File: src/rtl/hls_snn_deadlock_pkg.sv
// ---------------------------------------------------------------------------
// hls_snn_deadlock_pkg
// Shared definitions for the parametrised hls_snn deadlock monitor:
//   - state_t            : monitor FSM state encoding (IDLE / COUNT / BLOCKED)
//   - DEFAULT_AXIS_MASK  : default participation mask for the six AXIS inputs
//   - cnt_width()        : width of a counter that must hold 0..limit
// ---------------------------------------------------------------------------
package hls_snn_deadlock_pkg;

    typedef enum logic [1:0] {
        ST_IDLE    = 2'd0,
        ST_COUNT   = 2'd1,
        ST_BLOCKED = 2'd2
    } state_t;

    // Channels 0 and 1 are control-side streams that legitimately stall for
    // long periods, so they are excluded from deadlock detection by default.
    localparam logic [5:0] DEFAULT_AXIS_MASK = 6'b111100;

    function automatic int unsigned cnt_width(input int unsigned limit);
        return $clog2(limit + 1);
    endfunction

endpackage

File: src/rtl/hls_snn_deadlock_persist_cnt.sv
// ---------------------------------------------------------------------------
// hls_snn_deadlock_persist_cnt
// Saturating counter of consecutive cycles on which event_in was sampled high.
// Any low sample returns the count to zero. term is combinational and says
// "this edge will be (at least) the LIMIT-th consecutive high sample".
//
// Parameters:
//   LIMIT   saturation value / required run length (>= 1)
// Ports:
//   clock     in   rising-edge clock
//   reset     in   asynchronous active-high reset
//   event_in  in   qualifying event for the current cycle
//   term      out  event_in high and run length reaches LIMIT at this edge
// ---------------------------------------------------------------------------
module hls_snn_deadlock_persist_cnt
    import hls_snn_deadlock_pkg::*;
#(
    parameter int unsigned LIMIT = 1
) (
    input  logic clock,
    input  logic reset,
    input  logic event_in,
    output logic term
);

    localparam int unsigned CNT_W = cnt_width(LIMIT);

    // One extra bit so cnt+1 can never wrap before the compare.
    localparam logic [CNT_W:0] LIMIT_V = (CNT_W + 1)'(LIMIT);
    localparam logic [CNT_W:0] ONE_V   = (CNT_W + 1)'(1);

    logic [CNT_W-1:0] cnt_reg;
    logic [CNT_W-1:0] cnt_next;
    logic [CNT_W:0]   cnt_inc;
    logic             at_limit;

    assign cnt_inc  = {1'b0, cnt_reg} + ONE_V;
    assign at_limit = (cnt_inc >= LIMIT_V);
    assign term     = event_in && at_limit;

    always_comb begin
        cnt_next = cnt_reg;
        if (!event_in) begin
            cnt_next = '0;
        end else if (at_limit) begin
            cnt_next = LIMIT_V[CNT_W-1:0];
        end else begin
            cnt_next = cnt_inc[CNT_W-1:0];
        end
    end

    always_ff @(posedge clock or posedge reset) begin
        if (reset) begin
            cnt_reg <= '0;
        end else begin
            cnt_reg <= cnt_next;
        end
    end

endmodule

File: src/rtl/hls_snn_deadlock_monitor_param.sv
// ---------------------------------------------------------------------------
// hls_snn_deadlock_monitor_param
// Parametrised deadlock monitor for the hls_snn co-simulation/debug layer.
// A candidate condition (any participating AXIS channel blocked, or any child
// monitor blocked) must persist for PERSIST_CYCLES consecutive edges before
// block asserts. A sticky flag and a first-event source snapshot are kept for
// post-mortem debug. Instances chain by feeding block into a parent's
// inst_block_sigs.
//
// Build option:
//   HLS_SNN_DEADLOCK_IDLE_QUAL_EN  when defined, a fully idle instance set
//                                  (&inst_idle_sigs) suppresses the candidate;
//                                  otherwise inst_idle_sigs is ignored.
//
// Ports:
//   clock            in   rising-edge clock
//   reset            in   asynchronous active-high reset
//   axis_block_sigs  in   [N_AXIS] per-channel stream block indications
//   inst_idle_sigs   in   [N_INST] per-instance idle indications
//   inst_block_sigs  in   [N_SUB]  block outputs of child monitors
//   clear            in   synchronous clear of block_sticky / block_src
//   block            out  live deadlock indication (registered)
//   block_sticky     out  set on first block assertion, held until clear
//   block_src        out  [N_AXIS+N_SUB] {inst_block_sigs, masked axis}
//                         captured on first assertion
// ---------------------------------------------------------------------------
module hls_snn_deadlock_monitor_param
    import hls_snn_deadlock_pkg::*;
#(
    parameter int unsigned          N_AXIS         = 6,
    parameter int unsigned          N_INST         = 4,
    parameter int unsigned          N_SUB          = 1,
    parameter logic [N_AXIS-1:0]    AXIS_MASK      = DEFAULT_AXIS_MASK,
    parameter int unsigned          PERSIST_CYCLES = 1
) (
    input  logic                    clock,
    input  logic                    reset,
    input  logic [N_AXIS-1:0]       axis_block_sigs,
    input  logic [N_INST-1:0]       inst_idle_sigs,
    input  logic [N_SUB-1:0]        inst_block_sigs,
    input  logic                    clear,
    output logic                    block,
    output logic                    block_sticky,
    output logic [N_AXIS+N_SUB-1:0] block_src
);

    localparam int unsigned SRC_W = N_AXIS + N_SUB;

    // ------------------------------------------------------------------
    // Source reduction
    // ------------------------------------------------------------------
    logic [N_AXIS-1:0] masked_axis;
    logic [SRC_W-1:0]  src_vec;
    logic              raw_cand;
    logic              cand;

    // Masked-off channels are tied to zero so they can neither trigger the
    // monitor nor show up in the captured source vector.
    generate
        for (genvar gi = 0; gi < int'(N_AXIS); gi++) begin : g_mask
            if (AXIS_MASK[gi]) begin : g_on
                assign masked_axis[gi] = axis_block_sigs[gi];
            end else begin : g_off
                assign masked_axis[gi] = 1'b0;
            end
        end
    endgenerate

    assign src_vec  = {inst_block_sigs, masked_axis};
    assign raw_cand = |src_vec;

`ifdef HLS_SNN_DEADLOCK_IDLE_QUAL_EN
    // Every instance idle means nothing is waiting on anything: not a deadlock.
    assign cand = raw_cand && !(&inst_idle_sigs);
`else
    logic unused_idle;
    assign unused_idle = &inst_idle_sigs;
    assign cand        = raw_cand;
`endif

    // ------------------------------------------------------------------
    // Persistence counter
    // ------------------------------------------------------------------
    logic term;

    hls_snn_deadlock_persist_cnt #(
        .LIMIT    (PERSIST_CYCLES)
    ) u_persist_cnt (
        .clock    (clock),
        .reset    (reset),
        .event_in (cand),
        .term     (term)
    );

    // ------------------------------------------------------------------
    // FSM
    // ------------------------------------------------------------------
    state_t state_reg;
    state_t state_next;

    always_comb begin
        state_next = state_reg;
        unique case (state_reg)
            ST_IDLE: begin
                if (cand) begin
                    state_next = term ? ST_BLOCKED : ST_COUNT;
                end
            end
            ST_COUNT: begin
                if (!cand) begin
                    state_next = ST_IDLE;
                end else if (term) begin
                    state_next = ST_BLOCKED;
                end
            end
            ST_BLOCKED: begin
                if (!cand) begin
                    state_next = ST_IDLE;
                end
            end
            default: begin
                state_next = ST_IDLE;
            end
        endcase
    end

    logic entering_blocked;
    assign entering_blocked = (state_next == ST_BLOCKED) && (state_reg != ST_BLOCKED);

    // ------------------------------------------------------------------
    // Sticky flag and first-event capture
    // ------------------------------------------------------------------
    logic             block_reg;
    logic             sticky_reg;
    logic             sticky_next;
    logic [SRC_W-1:0] src_reg;
    logic [SRC_W-1:0] src_next;

    // A new BLOCKED entry on the same edge as clear re-arms the capture, so
    // the snapshot then reflects the event that just happened.
    always_comb begin
        sticky_next = sticky_reg;
        src_next    = src_reg;
        if (entering_blocked && (!sticky_reg || clear)) begin
            sticky_next = 1'b1;
            src_next    = src_vec;
        end else if (clear) begin
            sticky_next = 1'b0;
            src_next    = '0;
        end
    end

    always_ff @(posedge clock or posedge reset) begin
        if (reset) begin
            state_reg  <= ST_IDLE;
            block_reg  <= 1'b0;
            sticky_reg <= 1'b0;
            src_reg    <= '0;
        end else begin
            state_reg  <= state_next;
            block_reg  <= (state_next == ST_BLOCKED);
            sticky_reg <= sticky_next;
            src_reg    <= src_next;
        end
    end

    assign block        = block_reg;
    assign block_sticky = sticky_reg;
    assign block_src    = src_reg;

endmodule
File: config.mk
export PLATFORM = ihp-sg13g2
export DESIGN_NAME = hls_snn_deadlock_monitor_param
export DESIGN_NICKNAME = d
export VERILOG_FILES = /design/src/rtl/hls_snn_deadlock_pkg.sv /design/src/rtl/hls_snn_deadlock_persist_cnt.sv /design/src/rtl/hls_snn_deadlock_monitor_param.sv
export SDC_FILE = /design/constraint.sdc
export NUM_CORES = 1
export LEC_CHECK = 0
export BUFFER_PORTS_ARGS = -buffer_cell sg13g2_buf_2
export CAP_MARGIN = 10
export CORE_AREA = 24 24 87 90
export DETAILED_ROUTE_END_ITERATION = 10
export DIE_AREA = 0 0 111 114
export SLEW_MARGIN = 10
export SYNTH_ARGS = -nofsm -noshare
export SYNTH_HDL_FRONTEND = slang
export SYNTH_HIERARCHICAL = 1
export SYNTH_SLANG_ARGS = --single-unit
File: constraint.sdc
create_clock -name clock -period 1.3 [get_ports clock]
set_clock_uncertainty 0.1 [all_clocks]
set_input_delay 0.13 -clock clock [delete_from_list [all_inputs] [get_ports clock]]
set_output_delay 0.13 -clock clock [all_outputs]
set_load 0.02 [all_outputs]
# --- Yosys cells after proc, flatten, opt, wreduce, memory -nomap -nowiden ---
# Cells that the tools add are included.
totals:
  word_cells: 31
  register_bits: 12
  inputBits: 14
op_classes:
  n_mux: 12
  n_eq_ne: 4
  addsub: 1
  order_cmp: 1
  reduce_logical: 8
op_table:
  columns: ["cell", "count"]
  rows:
  - ["$mux 7", 2]
  - ["$mux 2", 5]
  - ["$pmux 2 s3", 1]
  - ["$reduce_or 5->1", 1]
  - ["$eq 2x2->1 const B", 2]
  - ["$mux 1", 4]
  - ["$logic_and 1x1->1", 3]
  - ["$add 1x1->2 const B", 1]
  - ["$eq 2x1->1 const B", 1]
  - ["$ge 2x1->1 const B", 1]
  - ["$logic_not 2->1", 1]
  - ["$ne 2x2->1 const B", 1]
  - ["$reduce_bool 2->1", 1]
  - ["$logic_not 1->1", 1]
  - ["$logic_or 1x1->1", 1]

# --- Depth between registers and ports, before layout ---
# Gate-level depths: netlist of the first run.
logic_depth:
  depth_word: 10
  mapped_depth: 7
  depth_no_buf: 6

# --- By module ---
# Netlist of the first run, hierarchy kept.
by_module_without_submodules:
  columns: ["module", "cells_each", "area_each_um2", "n_inst", "seq_area_each_um2"]
  rows:
  - ["hls_snn_deadlock_monitor_param", 49, 782.0, 1, 391.9]
  - ["hls_snn_deadlock_persist_cnt", 1, 7.3, 1, 0.0]

# --- Worst setup path before layout of the first run ---
# OpenSTA, ideal clock, no wires.
synth_timing:
  path_kind: "in2reg"
  from: "input axis_block_sigs[2]"
  to: "register src_reg[2], in the netlist block_src[2]"
  t_required_ps: 1074
  path_stages: 7
  path_buffers: 1
  setup_slack_ps: 205
  arrival_time_ps: 869
  path_cell_list: "nor4_2 > nor2b_2 > inv_1 > buf_1 > nor2b_1 > nand3_1 > nand3_1"
synth_between:
  elab_chain_cells: 9
synth_lines:
  columns: ["item", "line", "text"]
  rows:
  - ["from (decl)", "hls_snn_deadlock_monitor_param.sv:38", "input logic [N_AXIS-1:0] axis_block_sigs,"]
  - ["$reduce_or 5->1 (*)", "hls_snn_deadlock_monitor_param.sv:70", "assign raw_cand = |src_vec;"]
  - ["named net cand", "hls_snn_deadlock_monitor_param.sv:55", "logic cand;"]
  - ["$logic_and 1x1->1 (*)", "hls_snn_deadlock_persist_cnt.sv:39", "assign term = event_in && at_limit;"]
  - ["named net term", "hls_snn_deadlock_monitor_param.sv:84", "logic term;"]
  - ["$mux 2 (on tied branches)", "hls_snn_deadlock_monitor_param.sv:112, hls_snn_deadlock_monitor_param.sv:106", null]
  - ["$mux 2 (on tied branches)", "hls_snn_deadlock_monitor_param.sv:110, hls_snn_deadlock_monitor_param.sv:105", null]
  - ["$pmux 2 s3 (*)", "hls_snn_deadlock_monitor_param.sv:103", "unique case (state_reg)"]
  - ["$eq 2x2->1 (*)", "hls_snn_deadlock_monitor_param.sv:128", "assign entering_blocked = (state_next == ST_BLOCKED) && (state_reg != ST_BLOCKED);"]
  - ["$logic_and 1x1->1 (*)", "hls_snn_deadlock_monitor_param.sv:128", null]
  - ["$logic_and 1x1->1 (*)", "hls_snn_deadlock_monitor_param.sv:144", "if (entering_blocked && (!sticky_reg || clear)) begin"]
  - ["$mux 7 / $reduce_bool 2->1 (equally long branches)", null, null]
  - ["to (signal assigned)", "hls_snn_deadlock_monitor_param.sv:163", "src_reg <= src_next;"]
  - ["to (decl)", "hls_snn_deadlock_monitor_param.sv:136", "logic [SRC_W-1:0] src_reg;"]
# Mark *: on every way through the listed nets, which the timed path passes. The rest lies on a longest branch.
# A chain may end at the register's enable or synchronous reset.

# --- Final worst setup path of the first run ---
layout_timing:
  from: "input axis_block_sigs[2]"
  to: "register src_reg[6], in the netlist block_src[6]"
layout_between:
  elab_chain_cells: 9
layout_lines:
  columns: ["item", "line"]
  rows:
  - ["$reduce_or 5->1 (*)", "hls_snn_deadlock_monitor_param.sv:70"]
  - ["named net cand", "hls_snn_deadlock_monitor_param.sv:55"]
  - ["$logic_and 1x1->1", "hls_snn_deadlock_persist_cnt.sv:39"]
  - ["$mux 2 (on tied branches)", "hls_snn_deadlock_monitor_param.sv:112, hls_snn_deadlock_monitor_param.sv:106"]
  - ["$mux 2 (on tied branches)", "hls_snn_deadlock_monitor_param.sv:110, hls_snn_deadlock_monitor_param.sv:105"]
  - ["$pmux 2 s3 (*)", "hls_snn_deadlock_monitor_param.sv:103"]
  - ["$eq 2x2->1 (*)", "hls_snn_deadlock_monitor_param.sv:128"]
  - ["$logic_and 1x1->1 (*)", "hls_snn_deadlock_monitor_param.sv:128"]
  - ["$logic_and 1x1->1 (*)", "hls_snn_deadlock_monitor_param.sv:144"]
  - ["$mux 7 / $reduce_bool 2->1 (equally long branches)", null]
# Marked as above.

==> results of run 1 <==
[power breakdown]
part           switching, W  internal (W)
Clock             0.0000506     0.0000455
Sequential       0.00000201      0.000335
Combinational     0.0000221     0.0000163
Total             0.0000747      0.000397
[cell usage in the layout, fill, tap and decap left out, drive strengths merged]
| cell type | n |
|---|---|
| buf | 18 |
| nand3 | 10 |
| dfrbpq | 8 |
| nor2b | 8 |
| o21ai | 7 |
| nand3b | 5 |
| nand2b | 2 |
| inv | 2 |
| tielo | 2 |
| nor4 | 1 |
| nor3 | 1 |
| nand2 | 1 |
| nor2 | 1 |
[cell families after synthesis]
family | count (synthesis)
AO/OA/AOI/OAI | 7
flip-flops | 8
other | 1
AND/OR/NAND/NOR | 29
buffers and inverters | 5
[worst paths after layout]
path / slack, ns / from / end / cells past startpoint
setup / recovery: 0.32 / axis_block_sigs[2] / block_src[6] / 7
hold / removal: 0.1 / axis_block_sigs[4] / block_src[4] / 3
setup reg to reg: 0.41 / block / block_src[6] / 3
hold reg to reg: 0.23 / block / state_reg[0] / 1
max in group asynchronous: 0.83 / reset / block_src[4] / 2
min in group asynchronous: 0.25 / reset / state_reg[0] / 2
[worst min-delay path: stages]
cell and delay [ns]:
buf_2 0.07, nand3_1 0.04, nand3_1 0.07
[per-stage QoR]
stage	area, um2	power (W)	hold WS, ns	cells
global placement	909	0.000379	0.208	63
floorplan	797	0.000362	0.157	51
detailed placement	909	0.000380	0.216	63
global route	936	0.000486	0.106	66
finish	936	0.000471	0.0961	66
CTS	936	0.000473	0.0957	66
[metal layers]
metal | wire length, um | global-route usage
Metal2 | 900 | 0.0490
Metal5 | 0 | 0
Metal3 | 820 | 0.0389
Metal4 | 31 | 0
[cell type report]
class	count	area (um2)
fillers	272	2870
clock buffers	3	27.2
repair buffers	15	134
multi-input cells	36	357
tie cells	2	14.5
flip-flops and latches	8	392
inverters	2	10.9
==> run summary, run 1 <==
Status: completed
Root buffer cell: buf_2
Post-route ant nets: 0
Top post-synthesis cells by area: dfrbpq_1, nand3_1, nand3b_1, nor2b_1, o21ai_1
Fin. max-slew vios: 0
Crit path DAT: 0.91 ns
Max-fanout violation count: 0
Core Area: 0.00380 mm2
Leak pwr: 182 nW
Post-CTS Setup Bufs: 0
Yosys reg bits: 8
CP endpoint kind: flip-flop
# setup viols final: 0
CTS max path bufs: 2
First-pass GRT wire length: 2770 um
RSZ-0062 raised after global routing: false
Most common cell in the netlist: nand3_1
Pwr/cell area: 503 mW/mm2
Buffers & Inverters on Critical Path: 2
Synth top cells by count: nand3_1, dfrbpq_1, nor2b_1, o21ai_1, nand3b_1
Worst-path cell chain: buf_2, nor4_2, nor2b_2, inv_1, nor2b_1, nand3_1, nand3_1
Most used cell, CP: nand3_1
Share of cells above drive strength 1: 0.288
Post-layout util: 0.246
Die X-Extent: 111 um
CP max-delay cell: nor2b_2
Antenna violations before repair: 0
Cell area after synthesis: 789 um2
Vias in the first global route: 438
Post-Place Worst Slack: 0.164 ns
Main combinational cell family by area after synthesis: simple AND/OR/NAND/NOR gates
Worst-path maximum fanout: 5
TritonCTS clock tree: done
Critical path data required time: 1.23 ns
H-tree levels: 1
Tap Count: 0
Port bufs: 14
Compound-Gate Fraction of Synth Area: 0.0805
Total gr overflow: 0
Initial core utilization: 0.208
Syn Inst Count: 50
Nets@finish: 82
CTS sink count: 8
WL per Instance: 26.5 um
XOR/XNOR Fraction of Synth Area: 0
Post-CTS sizing: 0
Cell variety after synth: 14
Remaining DRCs: 0
Die height: 114 um
Relative slew slack: 0.917
Hold_buf cts: 0
Largest net degree at the start of global routing: 9
Max-cap violations: 0
Tmin final: 0.982 ns
Final setup TNS: 0 ns
Max VDD drop: 0.00215 V
Iter 0 DRT Violations: 73
Startpoint types: primary input
Top FF cell, synth: dfrbpq_1
Sequential area share after synthesis: 0.497
Synth top area share: 0.497
Simple-gate share of the synthesized area: 0.372
Setup slack after layout: 0.318 ns
Total number of vias: 407
Area delta synth->final: 18.6%
Fmax achieved: 1020 MHz
Final Hold Fails: 0
Worst-path clk slew: 0.05 ns
Final GP Congestion: 0.499
Synth warn: 4
CTS Buf Count: 3
Tightest Hold Check Type: in -> reg
Part of the cycle the worst path needs: 0.755
Average cell area after synthesis: 15.8 um2
CP top delay family: simple AND/OR/NAND/NOR gates
Mux cell area share after synthesis: 0
# diodes: 0
Row count: 16
Max reg flops: 5
I/O pin total: 23
Max stage delay on crit path: 0.17 ns
DR pass1 iterations: 3
Measured slew at the worst slew-check pin: 0.209 ns
Vias per cell: 6.17
Most area-hungry cell type in the Yosys netlist: dfrbpq_1
Final wirelength: 1750 um
Critical path class: in -> reg
Clk Latency, worst-skew pair: 0.15 ns
Gr usage total: 0.0217
Detailed Place HPWL: 1410 um
Die area: 0.0127 mm2
Power figures use the tool's default switching activity.
==> inputs of run 2 (changes only) <==
--- a/config.mk
+++ b/config.mk
@@ -5,6 +5,7 @@
 export SDC_FILE = /design/constraint.sdc
 export NUM_CORES = 1
 export LEC_CHECK = 0
+export ABC_AREA = 1
 export BUFFER_PORTS_ARGS = -buffer_cell sg13g2_buf_2
 export CAP_MARGIN = 10
 export CORE_AREA = 24 24 87 90
==> constraint.sdc (replaced) <==
create_clock -name clock -period 0.84 [get_ports clock]
set_clock_uncertainty 0.1 [all_clocks]
set_input_delay 0.084 -clock clock [delete_from_list [all_inputs] [get_ports clock]]
set_output_delay 0.084 -clock clock [all_outputs]
set_load 0.02 [all_outputs]
==> run 2 against run 1 <==
Compared with the run above:
- the flow now finishes with violations (setup timing)
- wire length down 9.9%
- largest power group unchanged
- final cell count grew 9.1%
- critical path type is now reg -> reg
- flip-flop and latch count stayed put
- non-clock buffer count rose by 12
- synthesized cell count shrank 12%
- die area is the same
- worst hold slack got worse by 0.063 ns
- global-route usage is 0.15 points lower
==> run summary, run 2 <==
Status: complete, but fails checks (was completed)
Failing checks: setup timing
Area delta synth->final: 35.4% (was 18.6%)
Final instance area: 936 um2 (unchanged)
CTS Buf Count: 3 (unchanged)
Initial core utilization: 0.182 (was 0.208)
Synth warn: 4 (unchanged)
CTS sink count: 8 (unchanged)
Commonest non-fill, non-tap cell in the layout: buf_2 (unchanged)
Vias in the first global route: 388 (was 438)
H-tree levels: 1 (unchanged)
Pwr/cell area: 1420 mW/mm2 (was 503 mW/mm2)
Measured slew at the worst slew-check pin: 0.231 ns (was 0.209 ns)
# diodes: 0 (unchanged)
Remaining DRCs: 0 (unchanged)
Critical path class: reg -> reg (was in -> reg)
Hold_buf cts: 0 (unchanged)
Antenna violations before repair: 0 (unchanged)
Top post-synthesis cells by area: dfrbpq_1, nand3_1, nand2_1, nor2b_2, buf_1 (was dfrbpq_1, nand3_1, nand3b_1, nor2b_1, o21ai_1)
Worst r2r src: block (unchanged)
Largest net degree at the start of global routing: 9 (unchanged)
Crit path to: block_src[4] (was block_src[6])
I/O pin total: 23 (unchanged)
Tmin final: 0.897 ns
R2r setup slk: -0.06 ns (was 0.41 ns)
Yosys reg bits: 8 (unchanged)
Total number of vias: 336 (was 407)
DR pass1 iterations: 2 (was 3)
Row count: 16 (unchanged)
WL per Instance: 21.9 um (was 26.5 um)
Cell area after placement: 896 um2 (was 909 um2)
Average cell area after synthesis: 15.7 um2 (was 15.8 um2)
Critical path origin: block (was axis_block_sigs[2])
CTS max path bufs: 2 (unchanged)
Cell variety after synth: 13 (was 14)
Worst reg2reg path endpoint: block_src[4] (was block_src[6])
Die area: 0.0127 mm2 (unchanged)
Part of the cycle the worst path needs: 1.07
Final wirelength: 1580 um (was 1750 um)
Clk Latency, worst-skew pair: 0.15 ns (about the same)
Crit path DAT: 0.84 ns (was 0.91 ns)
Worst-path maximum fanout: 6 (was 5)
Post-route ant nets: 0 (unchanged)
Root buffer cell: buf_2 (unchanged)
Startpoint types: flip-flop (was primary input)
Cell area after synthesis: 691 um2 (was 789 um2)
Final Hold Fails: 0 (unchanged)
Die height: 114 um (unchanged)
# setup viols final: 6 (was 0)
Most area-hungry cell type in the Yosys netlist: dfrbpq_1 (unchanged)
Fmax achieved: 1110 MHz
TritonCTS clock tree: done (unchanged)
Critical path data required time: 0.78 ns (was 1.23 ns)
Die X-Extent: 111 um (unchanged)
Syn Inst Count: 44 (was 50)
Worst-path clk slew: 0.05 ns (about the same)
Fin. max-slew vios: 0 (unchanged)
RSZ-0062 raised after global routing: true (was false)
Tap Count: 0 (unchanged)
Max-fanout violation count: 0 (unchanged)
R2R cell count: 5 (was 3)
Final GP Congestion: 0.493 (was 0.499)
Top FF cell, synth: dfrbpq_1 (unchanged)
Tightest Hold Check Type: in -> reg (unchanged)
Vias per cell: 4.67 (was 6.17)
Iter 0 DRT Violations: 24 (was 73)
Final setup TNS: -0.268 ns (was 0 ns)
Sequential area share after synthesis: 0.567 (was 0.497)
Port bufs: 14 (unchanged)
Gr usage total: 0.0202 (was 0.0217)
Detailed Place HPWL: 1340 um (was 1410 um)
Max VDD drop: 0.00515 V (was 0.00215 V)
Relative slew slack: 0.908 (was 0.917)
Synth top cells by count: nand3_1, dfrbpq_1, nand2_1, inv_1 (was nand3_1, dfrbpq_1, nor2b_1, o21ai_1, nand3b_1)
Synth top area share: 0.567 (was 0.497)
First-pass GRT wire length: 2510 um (was 2770 um)
Total gr overflow: 0 (unchanged)
CP endpoint kind: flip-flop (unchanged)
Share of cells above drive strength 1: 0.361 (was 0.288)
Max-cap violations: 0 (unchanged)
Leak pwr: 180 nW (was 182 nW)
Most common cell in the netlist: nand3_1 (unchanged)
Most frequent cells in the layout: buf_2, nand3_1, buf_1 (was buf_2, nand3_1, dfrbpq_1)
Core Area: 0.00380 mm2 (unchanged)
Max reg flops: 5 (unchanged)
Nets@finish: 88 (was 82)
Setup slack after layout: -0.0573 ns (was 0.318 ns)
run 2: final cells by class:
type                    instances  area [um2]
clock buffers                   3        27.2
fillers                       286        2870
inverters                       5        32.7
multi-input cells              27         241
flip-flops and latches          8         396
tie cells                       2        14.5
repair buffers                 27         225
run 2: report_power, final:
group | internal (W) | switching [W]
Sequential | 0.000693 | 0.0000398
Combinational | 0.000197 | 0.000245
Clock | 0.0000706 | 0.0000797
Total | 0.000961 | 0.000364
run 2: worst max-delay path, stage by stage (launching register included):
cell	delay, ns
dfrbpq_2	0.20
inv_4	0.03
o21ai_1	0.11
nor2b_2	0.20
nand3_1	0.11
nand2_1	0.04
run 2: logic make-up after synthesis:
logic type | after synthesis | synth area share
compound gates | 1 | 0.0131
buf+inv | 8 | 0.0787
flops | 8 | 0.567
other cells | 1 | 0.0105
simple gates | 26 | 0.331
run 2: how the worst min path moves through the flow:
| stage | depth (start not counted) | to | startpoint |
|---|---|---|---|
| after floorplan | 2 | block_src[2] | axis_block_sigs[2] |
| after global placement | 2 | block_src[2] | block_src[2] |
| after detailed placement | 2 | block_src[6] | block_src[6] |
| after CTS | 3 | block_sticky | clear |
| after global routing | 3 | block_sticky | clear |
| final | 3 | block_sticky | clear |
run 2: metal layers:
metal | vias to the layer above | GRT usage | routed length [um] | share of wire
Metal1 | 202 | - | - | -
Metal2 | 134 | 0.0409 | 776 | 0.49
Metal3 | 0 | 0.0398 | 801 | 0.51
Metal4 | 0 | 0 | 0 | 0
Metal5 | - | 0 | 0 | 0
run 2: per-stage QoR:
| stage | setup slack (ns) | hold WS, ns | power, W | util | std cells |
|---|---|---|---|---|---|
| after floorplan | -0.0436 | 0.0906 | 0.000977 | - | 45 |
| after global placement | -0.0967 | 0.178 | 0.00117 | 0.236 | 68 |
| after detailed placement | -0.112 | 0.183 | 0.00118 | 0.236 | 68 |
| after CTS | -0.0635 | 0.0275 | 0.00133 | 0.243 | 71 |
| after global routing | -0.137 | 0.0298 | 0.00142 | 0.246 | 72 |
| final | -0.0573 | 0.0330 | 0.00133 | 0.246 | 72 |
run 2: repair_timing:
item | CTS | global route
gates resized for setup | 0 | 2
setup endpoints to repair | 5 | 6
pin swaps | 3 | 4
setup buffers | 0 | 1
gates cloned | 0 | 0
==> inputs of run 3 (changes only) <==
--- a/config.mk
+++ b/config.mk
@@ -14,5 +14,4 @@
 export SLEW_MARGIN = 10
 export SYNTH_ARGS = -nofsm -noshare
 export SYNTH_HDL_FRONTEND = slang
-export SYNTH_HIERARCHICAL = 1
 export SYNTH_SLANG_ARGS = --single-unit
==> constraint.sdc (replaced) <==
create_clock -name clock -period 1.1 [get_ports clock]
set_clock_uncertainty 0.1 [all_clocks]
set_input_delay 0.11 -clock clock [delete_from_list [all_inputs] [get_ports clock]]
set_output_delay 0.11 -clock clock [all_outputs]
set_load 0.02 [all_outputs]
==> run 3 against run 2 <==
Compared with the run above:
- the flow now finishes without violations
- non-clock buffer count shrank 13
- critical path depth shrank 1
- largest power group unchanged
- design area shrank 22%
- highest routed layer unchanged
- sequential power shrank 53%
- total power shrank 62%
- die area is the same
==> run summary, run 3 <==
Status: completed (was complete, but fails checks)
Final wirelength: 1400 um (was 1580 um)
Largest net degree at the start of global routing: 8 (was 9)
Die X-Extent: 111 um (unchanged)
Max stage delay on crit path: 0.20 ns (about the same)
First-pass GRT wire length: 2020 um (was 2510 um)
# setup viols final: 0 (was 6)
Overall Power: 0.000497 W (was 0.00133 W)
XOR/XNOR Fraction of Synth Area: 0 (unchanged)
Cell area after synthesis: 575 um2 (was 691 um2)
Post-CTS Setup Bufs: 0 (unchanged)
Worst-path clk slew: 0.05 ns (about the same)
WL per Instance: 26.9 um (was 21.9 um)
Yosys reg bits: 7 (was 8)
Compound-Gate Fraction of Synth Area: 0.0410 (was 0.0131)
Cell variety after synth: 11 (was 13)
Hold Slack: 0.0231 ns (was 0.0330 ns)
CP max-delay cell: dfrbpq_1 (was dfrbpq_2)
CTS sink count: 7 (was 8)
Wire length on Metal2: 734 um (was 776 um)
Vias per cell: 4.83 (was 4.67)
Root buffer cell: buf_2 (unchanged)
Placed Instances: 48 (was 68)
Max reg flops: 5 (unchanged)
I/O pin total: 23 (unchanged)
Max-cap violations: 0 (unchanged)
Most area-hungry cell type in the Yosys netlist: dfrbpq_1 (unchanged)
Synth top cells by count: nand2_1, dfrbpq_1, nand3_1, inv_1 (was nand3_1, dfrbpq_1, nand2_1, inv_1)
Worst-path cell chain: a21oi_2, nand2_2, nand3_1, nand2_1 (was inv_4, o21ai_1, nor2b_2, nand3_1, nand2_1)
Critical path data required time: 1.03 ns (was 0.78 ns)
Leak pwr: 192 nW (was 180 nW)
Crit path DAT: 0.76 ns (was 0.84 ns)
Remaining DRCs: 0 (unchanged)
Area delta synth->final: 26.5% (was 35.4%)
Die height: 114 um (unchanged)
Antenna violations before repair: 0 (unchanged)
Post-Layout Cell Count: 52 (was 72)
Total number of vias: 251 (was 336)
# diodes: 0 (unchanged)
Hold_buf cts: 0 (unchanged)
Detailed Place HPWL: 1160 um (was 1340 um)
Tmin final: 0.823 ns (was 0.897 ns)
Total gr overflow: 0 (unchanged)
RSZ-0062 raised after global routing: false (was true)
Startpoint types: flip-flop (unchanged)
Initial core utilization: 0.151 (was 0.182)
Final GP Congestion: 0.496 (was 0.493)
Pwr/cell area: 684 mW/mm2 (was 1420 mW/mm2)
Buffers & Inverters on Critical Path: 0 (was 1)
Syn Inst Count: 35 (was 44)
Metal4 wire length: 0 um (unchanged)
Post-CTS sizing: 0 (unchanged)
Relative slew slack: 0.922 (was 0.908)
Clk Latency, worst-skew pair: 0.15 ns (about the same)
Tap Count: 0 (unchanged)
Measured slew at the worst slew-check pin: 0.197 ns (was 0.231 ns)
Fin. max-slew vios: 0 (unchanged)
Tightest Hold Check Type: in -> reg (unchanged)
Most frequent cells in the layout: buf_2, nand2_1, dfrbpq_1 (was buf_2, nand3_1, buf_1)
Nets@finish: 67 (was 88)
Share of cells above drive strength 1: 0.423 (was 0.361)
Fmax achieved: 1220 MHz (was 1110 MHz)
CP top delay family: simple AND/OR/NAND/NOR gates (unchanged)
Simple-gate share of the synthesized area: 0.278 (was 0.331)
Post-route ant nets: 0 (unchanged)
WL Metal3: 666 um (was 801 um)
Port bufs: 14 (unchanged)
Synth warn: 1 (was 4)
Core Area: 0.00380 mm2 (unchanged)
Max VDD drop: 0.00186 V (was 0.00515 V)
H-tree levels: 1 (unchanged)
Row count: 16 (unchanged)
CTS Buf Count: 3 (unchanged)
Main combinational cell family by area after synthesis: simple AND/OR/NAND/NOR gates (unchanged)
Vias in the first global route: 299 (was 388)
Final setup TNS: 0 ns (was -0.268 ns)
Top post-synthesis cells by area: dfrbpq_1, nand2_1, nand3_1, nor2_2, inv_1 (was dfrbpq_1, nand3_1, nand2_1, nor2b_2, buf_1)
CTS max path bufs: 2 (unchanged)
Sequential area share after synthesis: 0.596 (was 0.567)
TritonCTS clock tree: done (unchanged)
Worst-path maximum fanout: 6 (unchanged)
CP endpoint kind: flip-flop (unchanged)
Average cell area after synthesis: 16.4 um2 (was 15.7 um2)
Gr usage total: 0.0167 (was 0.0202)
Most common cell in the netlist: nand2_1 (was nand3_1)
Final Hold Fails: 0 (unchanged)
Part of the cycle the worst path needs: 0.748 (was 1.07)
Die area: 0.0127 mm2 (unchanged)
Top FF cell, synth: dfrbpq_1 (unchanged)
Mux cell area share after synthesis: 0 (unchanged)
Max-fanout violation count: 0 (unchanged)
Synth top area share: 0.596 (was 0.567)
Fillers: 293 (was 286)
DR pass1 iterations: 2 (unchanged)
Commonest non-fill, non-tap cell in the layout: buf_2 (unchanged)
Critical path class: reg -> reg (unchanged)
Iter 0 DRT Violations: 3 (was 24)
-- run 3: path summary, 6_finish.rpt --
path	start	to	slack (ns)	depth (start not counted)
max	block_sticky	block_src[2]	0.28	4
min	clear	block_sticky	0.02	2
max reg2reg	block_sticky	block_src[2]	0.28	4
min reg2reg	block_src[4]	block_src[4]	0.19	2
max in group asynchronous	reset	block	0.66	2
min in group asynchronous	reset	block_src[6]	0.22	2
-- run 3: through the flow --
stage	area, um2	utilization	worst slack (ns)
2_1_floorplan	582	-	0.339
3_3_place_gp	695	0.183	0.306
3_5_place_dp	695	0.183	0.266
4_1_cts	728	0.191	0.257
5_1_grt	728	0.191	0.196
6_report	728	0.191	0.277
-- run 3: layout make-up --
class	count	area, um2	area share
clock buffers	3	27.2	0.0374
clock inverters	1	5.44	0.00748
inverters	4	27.2	0.0374
multi-input cells	21	183	0.252
flip-flops and latches	7	343	0.471
tie cells	2	14.5	0.0200
repair buffers	14	127	0.175
-- run 3: logic make-up (layout without fill, tap and decap cells) --
group	Yosys count	count (layout)
AO/OA/AOI/OAI	2	2
buffers and inverters	6	22
flip-flops	7	7
other	1	2
AND/OR/NAND/NOR	19	19
-- run 3: routing by layer --
layer / up-vias / part of all wire / global-route usage
Metal1: 145 / - / -
Metal4: 0 / 0 / 0
Metal3: 0 / 0.48 / 0.0287
Metal2: 106 / 0.52 / 0.0393
Metal5: - / 0 / 0
-- run 3: where the power goes --
group / switching, W / total (W) / internal, W
clock network: 0.0000596 / 0.000116 / 0.0000566
registers: 0.00000212 / 0.000347 / 0.000345
logic: 0.0000212 / 0.0000337 / 0.0000126
total: 0.0000829 / 0.000497 / 0.000414
